[src/rtl/uart_pkt_pkg.sv]
// Shared types and constants for the UART packet transmitter.
package uart_pkt_pkg;

  // Frame sequencer states: one start bit, eight data bits, one stop bit.
  typedef enum logic [1:0] {
    IDLE  = 2'd0,
    START = 2'd1,
    DATA  = 2'd2,
    STOP  = 2'd3
  } state_t;

  // Start + 8 data + stop.
  localparam int BITS_PER_FRAME = 10;

  // Sensor-link sync pattern, MSB byte first on the wire.
  localparam logic [15:0] DEFAULT_HEADER = 16'h55AA;

endpackage

[src/rtl/uart_packet_tx_if.sv]
// Packet handshake between the processing datapath and the transmitter.
interface uart_packet_tx_if #(
  parameter int PAYLOAD_BYTES = 6
);

  logic [8*PAYLOAD_BYTES-1:0] pkt_data;
  logic                       pkt_valid;
  logic                       pkt_ready;

  modport master (output pkt_data, output pkt_valid, input pkt_ready);
  modport slave  (input pkt_data, input pkt_valid, output pkt_ready);

endinterface

[src/rtl/uart_packet_tx_baud_tick.sv]
// Bit-period timer: tick is high on the last clock cycle of every bit.
// clear restarts the period so the first bit of a packet is full length.
module uart_baud_tick #(
  parameter int CLK_DIV = 16
) (
  input  logic clock,
  input  logic reset,
  input  logic clear,
  output logic tick
);

  localparam int CW = (CLK_DIV > 1) ? $clog2(CLK_DIV) : 1;
  localparam logic [CW-1:0] LAST = CW'(CLK_DIV - 1);

  logic [CW-1:0] count_r;

  // Count clock cycles within one bit, wrapping at the end of the bit.
  always_ff @(posedge clock or posedge reset) begin
    if (reset) begin
      count_r <= '0;
    end else if (clear) begin
      count_r <= '0;
    end else if (count_r == LAST) begin
      count_r <= '0;
    end else begin
      count_r <= count_r + CW'(1);
    end
  end

  assign tick = (count_r == LAST);

endmodule

[src/rtl/uart_packet_tx.sv]
// Serial packet transmitter: header bytes, payload bytes (highest first) and,
// when UART_PKT_CHECKSUM_EN is defined, a mod-256 checksum byte, each sent
// as an 8N1 UART frame with no gap between frames of one packet.
module uart_packet_tx
  import uart_pkt_pkg::*;
#(
  parameter int                       CLK_DIV       = 16,
  parameter int                       PAYLOAD_BYTES = 6,
  parameter int                       HDR_BYTES     = 2,
  parameter logic [8*HDR_BYTES-1:0]   HEADER        = DEFAULT_HEADER
) (
  input  logic                clock,
  input  logic                reset,
  uart_packet_tx_if.slave     pkt_if,
  output logic                tx,
  output logic                busy,
  output logic                done
);

`ifdef UART_PKT_CHECKSUM_EN
  localparam int NBYTES = HDR_BYTES + PAYLOAD_BYTES + 1;
`else
  localparam int NBYTES = HDR_BYTES + PAYLOAD_BYTES;
`endif
  localparam int BW = $clog2(NBYTES + 1);
  localparam logic [BW-1:0] LAST_BYTE = BW'(NBYTES - 1);
  // Index of the final data bit: frame minus start, stop and one.
  localparam logic [2:0] LAST_DATA_BIT = 3'(BITS_PER_FRAME - 3);

`ifdef UART_PKT_CHECKSUM_EN
  // Sum mod 256 of every byte ahead of the checksum slot.
  function automatic logic [7:0] byte_sum(input logic [8*(NBYTES-1)-1:0] v);
    logic [7:0] s;
    s = 8'd0;
    for (int k = 0; k < NBYTES - 1; k++) begin
      s = s + v[8*k +: 8];
    end
    return s;
  endfunction
`endif

  state_t              state_r;
  logic [BW-1:0]       byte_idx_r;
  logic [2:0]          bit_idx_r;
  logic [8*NBYTES-1:0] buf_r;      // byte 0 (first on the wire) in bits [7:0]
  logic                tx_r;
  logic                busy_r;
  logic                done_r;

  logic [8*NBYTES-1:0] load_s;
  logic [7:0]          cur_byte_s;
  logic                accept_s;
  logic                tick_s;

  assign accept_s = pkt_if.pkt_valid && (state_r == IDLE);

  uart_baud_tick #(.CLK_DIV(CLK_DIV)) u_baud (
    .clock (clock),
    .reset (reset),
    .clear (accept_s),
    .tick  (tick_s)
  );

  // Arrange header and payload into transmit order for latching on accept.
  always_comb begin
    load_s = '0;
    for (int i = 0; i < HDR_BYTES; i++) begin
      load_s[8*i +: 8] = HEADER[8*(HDR_BYTES-1-i) +: 8];
    end
    for (int j = 0; j < PAYLOAD_BYTES; j++) begin
      load_s[8*(HDR_BYTES+j) +: 8] = pkt_if.pkt_data[8*(PAYLOAD_BYTES-1-j) +: 8];
    end
`ifdef UART_PKT_CHECKSUM_EN
    load_s[8*(NBYTES-1) +: 8] = byte_sum(load_s[8*(NBYTES-1)-1:0]);
`endif
  end

  // Select the byte currently being framed.
  always_comb begin
    cur_byte_s = buf_r[8*byte_idx_r +: 8];
  end

  // Frame sequencer with registered line and status outputs.
  always_ff @(posedge clock or posedge reset) begin
    if (reset) begin
      state_r    <= IDLE;
      byte_idx_r <= '0;
      bit_idx_r  <= 3'd0;
      buf_r      <= '0;
      tx_r       <= 1'b1;
      busy_r     <= 1'b0;
      done_r     <= 1'b0;
    end else begin
      done_r <= 1'b0;
      case (state_r)
        IDLE: begin
          if (accept_s) begin
            state_r    <= START;
            buf_r      <= load_s;
            byte_idx_r <= '0;
            bit_idx_r  <= 3'd0;
            tx_r       <= 1'b0;
            busy_r     <= 1'b1;
          end
        end
        START: begin
          if (tick_s) begin
            state_r   <= DATA;
            bit_idx_r <= 3'd0;
            tx_r      <= cur_byte_s[0];
          end
        end
        DATA: begin
          if (tick_s) begin
            if (bit_idx_r == LAST_DATA_BIT) begin
              state_r <= STOP;
              tx_r    <= 1'b1;
            end else begin
              bit_idx_r <= bit_idx_r + 3'd1;
              tx_r      <= cur_byte_s[bit_idx_r + 3'd1];
            end
          end
        end
        STOP: begin
          if (tick_s) begin
            if (byte_idx_r == LAST_BYTE) begin
              state_r    <= IDLE;
              byte_idx_r <= '0;
              busy_r     <= 1'b0;
              done_r     <= 1'b1;
            end else begin
              state_r    <= START;
              byte_idx_r <= byte_idx_r + BW'(1);
              tx_r       <= 1'b0;
            end
          end
        end
        default: begin
          state_r <= IDLE;
          tx_r    <= 1'b1;
          busy_r  <= 1'b0;
        end
      endcase
    end
  end

  assign pkt_if.pkt_ready = (state_r == IDLE);
  assign tx   = tx_r;
  assign busy = busy_r;
  assign done = done_r;

endmodule

[src/flat_wrapper.sv]
// flat-port wrapper written by rule: the top's interface ports become plain ports
module uart_packet_tx_flat import uart_pkt_pkg::*;
#(
  parameter int                       CLK_DIV       = 16,
  parameter int                       PAYLOAD_BYTES = 6,
  parameter int                       HDR_BYTES     = 2,
  parameter logic [8*HDR_BYTES-1:0]   HEADER        = DEFAULT_HEADER
)
  (clock, reset, tx, busy, done, pkt_if_pkt_data, pkt_if_pkt_valid, pkt_if_pkt_ready);
  uart_packet_tx_if #(.PAYLOAD_BYTES(PAYLOAD_BYTES)) pkt_if_i ();
  input  logic clock;
  input  logic reset;
  output logic tx;
  output logic busy;
  output logic done;
  input wire logic [$bits(pkt_if_i.pkt_data)-1:0] pkt_if_pkt_data;
  input wire logic [$bits(pkt_if_i.pkt_valid)-1:0] pkt_if_pkt_valid;
  output wire logic [$bits(pkt_if_i.pkt_ready)-1:0] pkt_if_pkt_ready;
  assign pkt_if_i.pkt_data = pkt_if_pkt_data;
  assign pkt_if_i.pkt_valid = pkt_if_pkt_valid;
  assign pkt_if_pkt_ready = pkt_if_i.pkt_ready;
  uart_packet_tx #(.CLK_DIV(CLK_DIV), .PAYLOAD_BYTES(PAYLOAD_BYTES), .HDR_BYTES(HDR_BYTES), .HEADER(HEADER)) u_core (.clock(clock), .reset(reset), .pkt_if(pkt_if_i), .tx(tx), .busy(busy), .done(done));
endmodule
[config.mk]
export PLATFORM = ihp-sg13g2
export DESIGN_NAME = uart_packet_tx_flat
export DESIGN_NICKNAME = d
export VERILOG_FILES = /design/src/rtl/uart_pkt_pkg.sv /design/src/rtl/uart_packet_tx_if.sv /design/src/rtl/uart_packet_tx_baud_tick.sv /design/src/rtl/uart_packet_tx.sv /design/src/flat_wrapper.sv
export SDC_FILE = /design/constraint.sdc
export NUM_CORES = 1
export LEC_CHECK = 0
export BUFFER_PORTS_ARGS = -buffer_cell sg13g2_buf_2
export CAP_MARGIN = 10
export CORE_AREA = 20 20 151 154
export CTS_CLUSTER_SIZE = 4
export DETAILED_ROUTE_END_ITERATION = 12
export DIE_AREA = 0 0 171 174
export PLACE_DENSITY = 0.64
export SYNTH_ARGS = -nofsm -noshare
export SYNTH_HDL_FRONTEND = slang
export SYNTH_HIERARCHICAL = 1
export SYNTH_SLANG_ARGS = --single-unit
[constraint.sdc]
create_clock -name clock -period 2.05 [get_ports clock]
set_input_delay 0.3075 -clock clock [delete_from_list [all_inputs] [get_ports clock]]
set_output_delay 0.3075 -clock clock [all_outputs]
set_load 0.02 [all_outputs]
==> results.sh, run 1 <==
export IMPL_area_delta_synth_final_pct=15.7
export IMPL_cp_slowest_stage_delay_ns=0.23
export IMPL_crit_fanout=8
export IMPL_initial_utilization_pct=34.9
export IMPL_path_buf_inv=3
export IMPL_via_per_inst=5.94
export IMPL_final_cells=366
export IMPL_clockBufferDepth=2
export IMPL_avgSynthCellArea_um2=22.3
export IMPL_htreeDepth=4
export IMPL_grt_usage_pct=4.84
export IMPL_grt_start_max_net_pins=17
export IMPL_gp_congestion=0.513
export IMPL_syn_area_um2=5850
export IMPL_numClockSinks=65
export IMPL_rsz0062_at_grt="no"
export IMPL_finalHoldViolCount=0
export IMPL_ys_seq_area_share_pct=54.4
export IMPL_wirelength_mm=10.1
export IMPL_cap_violations=0
export IMPL_fin_crit_ns=1.38
export IMPL_cp_data_required_time_ns=2.26
export IMPL_routed_via_count=2174
export IMPL_drtAntennaViolNets=0
export IMPL_yosysUniqueCellTypes=29
export IMPL_p_leak_uw=0.663
export IMPL_outcome="finished, violations left"
export IMPL_critical_path_top_delay_family="buffers and inverters"
export IMPL_root_buffer="buf_4"
export IMPL_violations="fanout limit"
export IMPL_grt_overflow=0
export IMPL_rows=34
export IMPL_drv_fanout=1
export IMPL_finalNetCount=404
export IMPL_dr_pass1_iters=4
export IMPL_finalClockSkew_ns=0.00593
export IMPL_startpoint_type="register"
export IMPL_fmax_mhz=725
export IMPL_cts_resized_gates=0
export IMPL_die_height_um=174
export IMPL_setup_viol_count_final=0
export IMPL_cts_setup_buffers=0
export IMPL_yosys_warnings=5
export IMPL_drive_above_1_share_pct=21.0
export IMPL_crit_path_cell_trace="buf_1 > buf_1 > inv_1 > a221oi_1 > nor3_1 > a221oi_1 > a21oi_1 > a21oi_1"
export IMPL_hold_path_class="primary input to register"
export IMPL_drc_errors=0
export IMPL_grt_first_pass_wirelength_mm=15.7
export IMPL_tightest_slew_ns=0.243
export IMPL_hpwlAfterDp_mm=8.01
export IMPL_finalSetupTns_ns=0
export IMPL_die_w_um=171
export IMPL_cpMaxStageDelayCell="dfrbpq_1"
export IMPL_irDropWorstVdd_mv=3.64
export IMPL_numCtsBuffers=17
export IMPL_ios=55
export IMPL_diodes=0
export IMPL_synth_fp_nets=313
export IMPL_path_clk_slew_ns=0.04
export IMPL_core_area_um2=16800
export IMPL_synth_cells=262
export IMPL_place_inst=334
export IMPL_antenna_found_initial=0
export IMPL_fin_crit_sh_pct=67.2
export IMPL_wl_per_cell_um=27.5
export IMPL_n_tap_cell=0
export IMPL_maxSlewHeadroom_pct=90.3
export IMPL_slew_violations=0
export IMPL_holdWs_ns=0.164
export IMPL_crit_arrival_ns=1.59
export IMPL_initialDrtViolationCount=119
export IMPL_crit_type="register to register"
export IMPL_grt_pass1_vias=2439
export IMPL_critPathCaptureType="register"
export IMPL_port_buffers=54
export IMPL_hold_buffers=0
export IMPL_clkLatencyLatePin_ns=0.33
export IMPL_powerDensity_nw_per_um2=675
export IMPL_cts_tree="done"
export IMPL_dieArea_um2=29800
export IMPL_synth_seq_cells=65
==> stage by stage <==
step                      utilization, %  total power, uW  instance area, um^2  worst slack, ns
after floorplan                        -             3390                 5850            0.464
after global placement              37.6             3610                 6300            0.699
after detailed placement            37.6             3620                 6300            0.676
after CTS                           40.4             4620                 6770            0.654
after global routing                40.4             4800                 6770            0.541
final                               40.4             4570                 6770            0.671
==> placed cells by master, fill, tap and decap left out <==
cell type and count:
nor2_1 15, buf_2 55, nand2_1 11, and3_1 2, mux2_1 56, inv_1 31, buf_4 1, buf_8 16
dfrbpq_1 65, buf_1 33, a22oi_1 6, xnor2_1 3, nor2b_1 3, and2_1 3, xor2_1 1, or2_1 2
a21oi_1 13, mux4_1 7, nand2b_1 4, nor2b_2 1, nand3b_1 2, nor3_1 7, o21ai_1 12, and2_2 1
a221oi_1 8, mux2_2 2, nand3_1 5, nor4_2 1
==> cells in the mapped netlist (all sizes together) <==
master,number,area (um^2)
a21oi,13,118
a221oi,8,116
a22oi,6,65.1
and2,4,38.1
and3,2,25.4
buf,16,290
dfrbpq,65,3180
inv,16,87.1
mux2,58,1060
mux4,7,267
nand2,11,79.8
nand2b,4,36.3
nand3,5,45.4
nand3b,2,25.4
nor2,15,109
nor2b,4,39.9
nor3,7,63.5
nor4,1,21.8
o21ai,12,109
or2,2,18.1
xnor2,3,43.5
xor2,1,14.5
==> cell families (layout without fill, tap and decap cells) <==
| family | after synthesis | count (layout) | share of synthesized area [%] |
|---|---|---|---|
| AOI/OAI and AO/OA | 39 | 39 | 6.97 |
| and+or+nand+nor | 57 | 57 | 8.59 |
| buffers and inverters | 32 | 136 | 6.45 |
| muxes | 65 | 65 | 22.6 |
| DFF | 65 | 65 | 54.4 |
| xor gates and xnor gates | 4 | 4 | 0.992 |
==> worst reg2reg max path, stage by stage (launching register included) <==
cell and delay (ns):
dfrbpq_1 0.23, buf_1 0.20, buf_1 0.21, inv_1 0.10
a221oi_1 0.16, nor3_1 0.07, a221oi_1 0.14, a21oi_1 0.06
a21oi_1 0.09
==> final cells by class <==
class | instances | area (um^2)
Inverter | 16 | 87.1
Timing Repair Buffer | 88 | 738
Fill cell | 1044 | 10000
Clock buffer | 17 | 392
Sequential cell | 65 | 3180
Multi-Input combinational cell | 165 | 2290
Clock inverter | 15 | 81.6
==> where the power goes <==
group | internal, uW | total [uW] | switching, uW
Sequential | 2490 | 2720 | 234
Combinational | 532 | 875 | 343
Clock | 609 | 974 | 365
==> sequential cells by signal, summed over array words and instances (netlist names) <==
register and cells:
u_core/buf_r 49, u_core/byte_idx_r 4, u_core/u_baud/count_r 4, u_core/bit_idx_r 3, u_core/state_r 2, u_core/busy 1
u_core/done 1, u_core/tx 1
==> per-layer routing <==
| metal | up-vias | GRT usage, % | wire (um) |
|---|---|---|---|
| Metal5 | - | 0 | 26 |
| Metal4 | 6 | 0 | 167 |
| Metal3 | 40 | 8.49 | 4990 |
| Metal2 | 937 | 11.1 | 4880 |
| Metal1 | 1191 | - | - |
==> final timing paths <==
path / cells after the start / slack, ns / startpoint / to
max in group asynchronous: 4 / 1.16 / reset / u_core/buf_r[31]
hold reg to reg: 2 / 0.30 / u_core/busy / u_core/busy
setup reg to reg: 8 / 0.67 / u_core/byte_idx_r[0] / u_core/tx
hold / removal: 2 / 0.16 / pkt_if_pkt_data[22] / u_core/buf_r[46]
setup / recovery: 8 / 0.67 / u_core/byte_idx_r[0] / u_core/tx
min in group asynchronous: 2 / 0.25 / reset / u_core/u_baud/count_r[3]
No activity file was read; power rests on OpenSTA's default activity.
==> run 2: changes to the inputs <==
Clock period 2.05 ns to 1.3 ns, I/O delays scaled along.
==> results.sh, run 2 (synthesized netlist as in run 1, its figures left out) <==
export IMPL_top_register="u_core/buf_r"
export IMPL_crit_top_cell="a22oi_1"
export IMPL_rsz0062_at_grt="no"
export IMPL_grt_overflow=0
export IMPL_path_clk_slew_ns=0.03
export IMPL_hpwlAfterDp_mm=8.22
export IMPL_metal2_length_mm=5.34
export IMPL_core_area_um2=16800
export IMPL_violations="fanout limit"
export IMPL_crit_path_cell_trace="buf_1 > mux2_1 > a22oi_1 > a21oi_1 > a22oi_1 > a22oi_1 > a21oi_1"
export IMPL_drtAntennaViolNets=0
export IMPL_p_seq_share_pct=59.6
export IMPL_numClockSinks=65
export IMPL_diodes=0
export IMPL_tightest_slew_ns=0.216
export IMPL_startpoint_type="register"
export IMPL_min_from="pkt_if_pkt_data[26]"
export IMPL_maxSlewHeadroom_pct=91.4
export IMPL_r2r_end="u_core/tx"
export IMPL_root_buffer="buf_4"
export IMPL_cts_setup_buffers=0
export IMPL_setup_viol_count_final=0
export IMPL_fin_crit_sh_pct=94.0
export IMPL_path_buf_inv=1
export IMPL_finalSetupTns_ns=0
export IMPL_worst_slack_ns=0.0778
export IMPL_numCtsBuffers=17
export IMPL_antenna_found_initial=0
export IMPL_drc_errors=0
export IMPL_dr_pass1_iters=4
export IMPL_pwr_share_clk_pct=21.4
export IMPL_wirelength_mm=10.3
export IMPL_routed_via_count=2183
export IMPL_powerDensity_nw_per_um2=1060
export IMPL_clockBufferDepth=2
export IMPL_metal2_usage_pct=11.5
export IMPL_critical_path_top_delay_family="compound AO/OA/AOI/OAI gates"
export IMPL_swShare_pct=20.8
export IMPL_crit_arrival_ns=1.43
export IMPL_crit_type="register to register"
export IMPL_wl_metal3_mm=4.94
export IMPL_r2r_start="u_core/byte_idx_r[1]"
export IMPL_via_per_inst=5.90
export IMPL_p_leak_uw=0.662
export IMPL_post_place_ws_ns=0.0877
export IMPL_top_regs="u_core/buf_r x49, u_core/byte_idx_r x4, u_core/u_baud/count_r x4"
export IMPL_crit_fanout=6
export IMPL_drv_fanout=1
export IMPL_finalHoldViolCount=0
export IMPL_cap_violations=0
export IMPL_cp_slowest_stage_delay_ns=0.25
export IMPL_outcome="finished, violations left"
export IMPL_wl_per_cell_um=27.8
export IMPL_p_int_uw=5730
export IMPL_rows=34
export IMPL_grt_start_max_net_pins=17
export IMPL_drive_above_1_share_pct=24.3
export IMPL_cp_data_required_time_ns=1.51
export IMPL_r2r_worst_path_cells=7
export IMPL_grt_first_pass_wirelength_mm=16.2
export IMPL_port_buffers=54
export IMPL_initial_utilization_pct=34.9
export IMPL_grt_pass1_vias=2407
export IMPL_ios=55
export IMPL_min_path_cells=2
export IMPL_pwr_share_comb_pct=18.9
export IMPL_r2r_setup_slack_ns=0.08
export IMPL_htreeDepth=4
export IMPL_fmax_mhz=818
export IMPL_finalClockSkew_ns=0.00430
export IMPL_slew_violations=0
export IMPL_final_cell_mix="65 x dfrbpq_1, 64 x buf_2, 56 x mux2_1"
export IMPL_clkLatencyLatePin_ns=0.33
export IMPL_dieArea_um2=29800
export IMPL_hold_path_class="primary input to register"
export IMPL_use_metal3_pct=8.61
export IMPL_critPathCaptureType="register"
export IMPL_n_tap_cell=0
export IMPL_die_w_um=171
export IMPL_initialDrtViolationCount=87
export IMPL_p_sw_uw=1500
export IMPL_finalNetCount=408
export IMPL_grt_usage_pct=4.95
export IMPL_route_metal4_wl_um=15
export IMPL_grt_use_metal4_pct=0
export IMPL_cts_tree="done"
export IMPL_layout_commonest_cell="dfrbpq_1"
export IMPL_holdPathEnd="u_core/buf_r[34]"
export IMPL_irDropWorstVdd_mv=9.28
export IMPL_cpMaxStageDelayCell="dfrbpq_1"
export IMPL_area_delta_synth_final_pct=17.2
export IMPL_grt_busiest_layer="Metal2"
export IMPL_die_height_um=174
export IMPL_largest_reg_flops=49
export IMPL_gp_congestion=0.512
export IMPL_fin_crit_ns=1.22
run 2: worst max-delay path by stage:
stage | cells after the start | endpoint | from | slack (ns)
3_3_place_gp | 8 | u_core/tx | u_core/byte_idx_r[0] | 0.1
4_1_cts | 7 | u_core/tx | u_core/byte_idx_r[1] | 0.08
3_5_place_dp | 8 | u_core/tx | u_core/byte_idx_r[0] | 0.09
5_1_grt | 7 | u_core/tx | u_core/byte_idx_r[1] | 0.001
2_1_floorplan | 7 | u_core/byte_idx_r[2] | u_core/u_baud/count_r[0] | 0.23
6_report | 7 | u_core/tx | u_core/byte_idx_r[1] | 0.08
run 2: area by class of cell:
cell class                      count  area [um^2]
Fill cell                        1021         9920
Sequential cell                    65         3180
Timing Repair Buffer               92          816
Clock inverter                     15         81.6
Inverter                           16         88.9
Multi-Input combinational cell    165         2300
Clock buffer                       17          392
run 2: power groups by stage:
stage | Sequential [uW] | Combinational (uW) | Clock, uW
2_1_floorplan | 4170 | 1170 | 0
3_3_place_gp | 4360 | 1340 | 0
3_5_place_dp | 4360 | 1370 | 0
4_1_cts | 4340 | 1370 | 1580
5_1_grt | 4410 | 1510 | 1670
6_report | 4320 | 1370 | 1550
run 2: worst reg2reg max path: cells and delay by family, from the launching register on:
family,cells,stage delay [ns]
flops,1,0.25
buf+inv,1,0.17
mux,1,0.19
compound gates,5,0.50
run 2: through the flow:
stage | cell area (um^2) | power, uW | hold slack, ns | utilization [%] | instances
6_report | 6860 | 7240 | 0.0543 | 40.9 | 370
5_1_grt | 6860 | 7590 | 0.0246 | 40.9 | 370
4_1_cts | 6850 | 7290 | 0.0358 | 40.8 | 370
3_5_place_dp | 6380 | 5730 | 0.292 | 38.0 | 338
3_3_place_gp | 6380 | 5690 | 0.288 | 38.0 | 338
2_1_floorplan | 5860 | 5340 | 0.266 | - | 262
run 2: timing repair:
item	in CTS	in global routing
resized for setup	0	3
hold buffers	0	0
endpoints found under the setup margin	0	7
endpoints found under the hold margin	0	0
run 2: routing by layer:
layer / up-vias / share of wire [%]
Metal5: - / 0
Metal4: 0 / 0.15
Metal3: 3 / 48
Metal2: 983 / 52
Metal1: 1197 / -
==> run 3: changes to the inputs <==
Settings changed: ABC_AREA set to 1, CORE_AREA 20 20 151 154 to 20 20 152 155, DIE_AREA 0 0 171 174 to 0 0 172 175.
==> results.sh, run 3 <==
export IMPL_avgSynthCellArea_um2=17.3
export IMPL_grt_overflow=0
export IMPL_powerDensity_nw_per_um2=594
export IMPL_fmax_mhz=833
export IMPL_outcome="finished, violations left"
export IMPL_synth_cells=346
export IMPL_final_cell_mix="63 x dfrbpq_1, 61 x buf_2, 51 x inv_1"
export IMPL_rows=35
export IMPL_path_clk_slew_ns=0.04
export IMPL_dr_pass1_iters=4
export IMPL_yosys_top_cells_area="dfrbpq_1 53%, mux2_1 11%, nor2_1 5.1%"
export IMPL_drtAntennaViolNets=0
export IMPL_p_total_uw=4250
export IMPL_wl_per_cell_um=24.8
export IMPL_grt_pass1_vias=2744
export IMPL_clockBufferDepth=2
export IMPL_metal2_length_mm=6.05
export IMPL_top_register="u_core/buf_r"
export IMPL_area_delta_synth_final_pct=19.2
export IMPL_clkLatencyLatePin_ns=0.33
export IMPL_synth_top_cell_area_share_pct=53.1
export IMPL_root_buffer="buf_4"
export IMPL_violations="fanout limit"
export IMPL_initial_utilization_pct=34.5
export IMPL_irDropWorstVdd_mv=7.81
export IMPL_startpoint_type="register"
export IMPL_n_tap_cell=0
export IMPL_drc_errors=0
export IMPL_finalNetCount=497
export IMPL_port_buffers=54
export IMPL_drv_fanout=1
export IMPL_yosys_warnings=5
export IMPL_finalHoldViolCount=0
export IMPL_antenna_found_initial=0
export IMPL_min_path_cells=3
export IMPL_syn_area_um2=6000
export IMPL_rsz0062_at_grt="no"
export IMPL_synth_seq_cells=65
export IMPL_numClockSinks=65
export IMPL_largest_reg_flops=49
export IMPL_slew_violations=0
export IMPL_synth_ff_type="dfrbpq_1"
export IMPL_yosysMostFrequentCell="dfrbpq_1"
export IMPL_crit_arrival_ns=1.42
export IMPL_htreeDepth=4
export IMPL_r2r_worst_path_cells=12
export IMPL_placed_area_um2=6670
export IMPL_hold_buffers=0
export IMPL_grt_first_pass_wirelength_mm=17.8
export IMPL_core_area_um2=17400
export IMPL_initialDrtViolationCount=132
export IMPL_synth_top_cell_by_area="dfrbpq_1"
export IMPL_top_layer="Metal4"
export IMPL_maxSlewHeadroom_pct=90.9
export IMPL_gp_congestion=0.511
export IMPL_setup_viol_count_final=0
export IMPL_wl_metal3_mm=5.17
export IMPL_yosysUniqueCellTypes=27
export IMPL_grt_start_max_net_pins=17
export IMPL_top_regs="u_core/buf_r x49, u_core/byte_idx_r x4, u_core/u_baud/count_r x4"
export IMPL_hpwlAfterDp_mm=9.26
export IMPL_p_leak_uw=0.677
export IMPL_fin_crit_sh_pct=92.3
export IMPL_via_per_inst=5.57
export IMPL_fin_crit_ns=1.20
export IMPL_wirelength_mm=11.4
export IMPL_die_w_um=172
export IMPL_route_metal4_wl_um=165
export IMPL_diodes=0
export IMPL_ios=55
export IMPL_finalSetupTns_ns=0
export IMPL_grt_usage_pct=5.38
export IMPL_routed_via_count=2556
export IMPL_layout_commonest_cell="dfrbpq_1"
export IMPL_critPathCaptureType="register"
export IMPL_crit_type="register to register"
export IMPL_crit_fanout=7
export IMPL_synth_fp_nets=397
export IMPL_cts_tree="done"
export IMPL_tightest_slew_ns=0.227
export IMPL_cts_resized_gates=0
export IMPL_postLayoutCellArea_um2=7150
export IMPL_numCtsBuffers=17
export IMPL_finalClockSkew_ns=0.00366
export IMPL_cap_violations=0
export IMPL_dieArea_um2=30100
export IMPL_cts_setup_buffers=0
export IMPL_synth_commonest_cells="65 x dfrbpq_1, 42 x nor2_1, 37 x inv_1"
export IMPL_die_height_um=175
export IMPL_hold_path_class="primary input to register"
export IMPL_cp_data_required_time_ns=1.52
export IMPL_drive_above_1_share_pct=27.5
export IMPL_ys_seq_area_share_pct=53.1
run 3: critical path, stage by stage (launching register included):
cell and delay (ns):
dfrbpq_2 0.23, buf_8 0.10, buf_1 0.14, a21oi_1 0.11
o21ai_1 0.07, nand3_1 0.11, nand3_1 0.07, nand2_2 0.06
nand2_2 0.03, nand2b_2 0.04, nand2_2 0.04, nand2_2 0.04
nand2_2 0.03
run 3: through the flow:
stage / worst slack [ns] / hold slack (ns) / std cells / util, %
detailed placement: 0.0466 / 0.287 / 427 / 38.3
floorplan: 0.245 / 0.269 / 346 / -
finish: 0.100 / 0.0455 / 459 / 41.1
global route: 0.00339 / 0.0191 / 459 / 41.1
global placement: 0.0880 / 0.284 / 427 / 38.3
CTS: 0.0358 / 0.0309 / 459 / 41.0
run 3: path summary, 6_finish.rpt:
kind | slack [ns] | start | endpoint
max | 0.10 | u_core/byte_idx_r[0] | u_core/tx
min | 0.05 | pkt_if_pkt_data[47] | u_core/buf_r[23]
max reg2reg | 0.10 | u_core/byte_idx_r[0] | u_core/tx
min reg2reg | 0.29 | u_core/buf_r[63] | u_core/buf_r[63]
max in group asynchronous | 0.78 | reset | u_core/buf_r[42]
min in group asynchronous | 0.15 | reset | u_core/buf_r[29]
run 3: kinds of logic after synthesis:
kind of cell,after synthesis,synth area share [%]
AOI/OAI and AO/OA,53,8.26
and+or+nand+nor,139,20.2
muxes,35,10.6
buffers and inverters,53,7.59
DFF,65,53.1
xor gates and xnor gates,1,0.242
run 3: metal layers:
metal | vias to the layer above | GRT usage, %
Metal1 | 1404 | -
Metal2 | 1116 | 12.8
Metal3 | 36 | 9.09
Metal4 | 0 | 0
Metal5 | - | 0
run 3: cell type report:
class | instances | area, um^2
clock inverter | 15 | 81.6
timing repair buffer | 94 | 889
fill | 1098 | 10300
inverter | 40 | 236
sequential | 65 | 3190
multi-input combinational | 228 | 2360
clock buffer | 17 | 392
run 3: where the power goes:
| part | internal, uW | total (uW) | switching [uW] |
|---|---|---|---|
| clock network | 960 | 1550 | 592 |
| registers | 2610 | 2610 | 0 |
| logic | 44.9 | 85.8 | 40.9 |
| total | 3610 | 4250 | 633 |
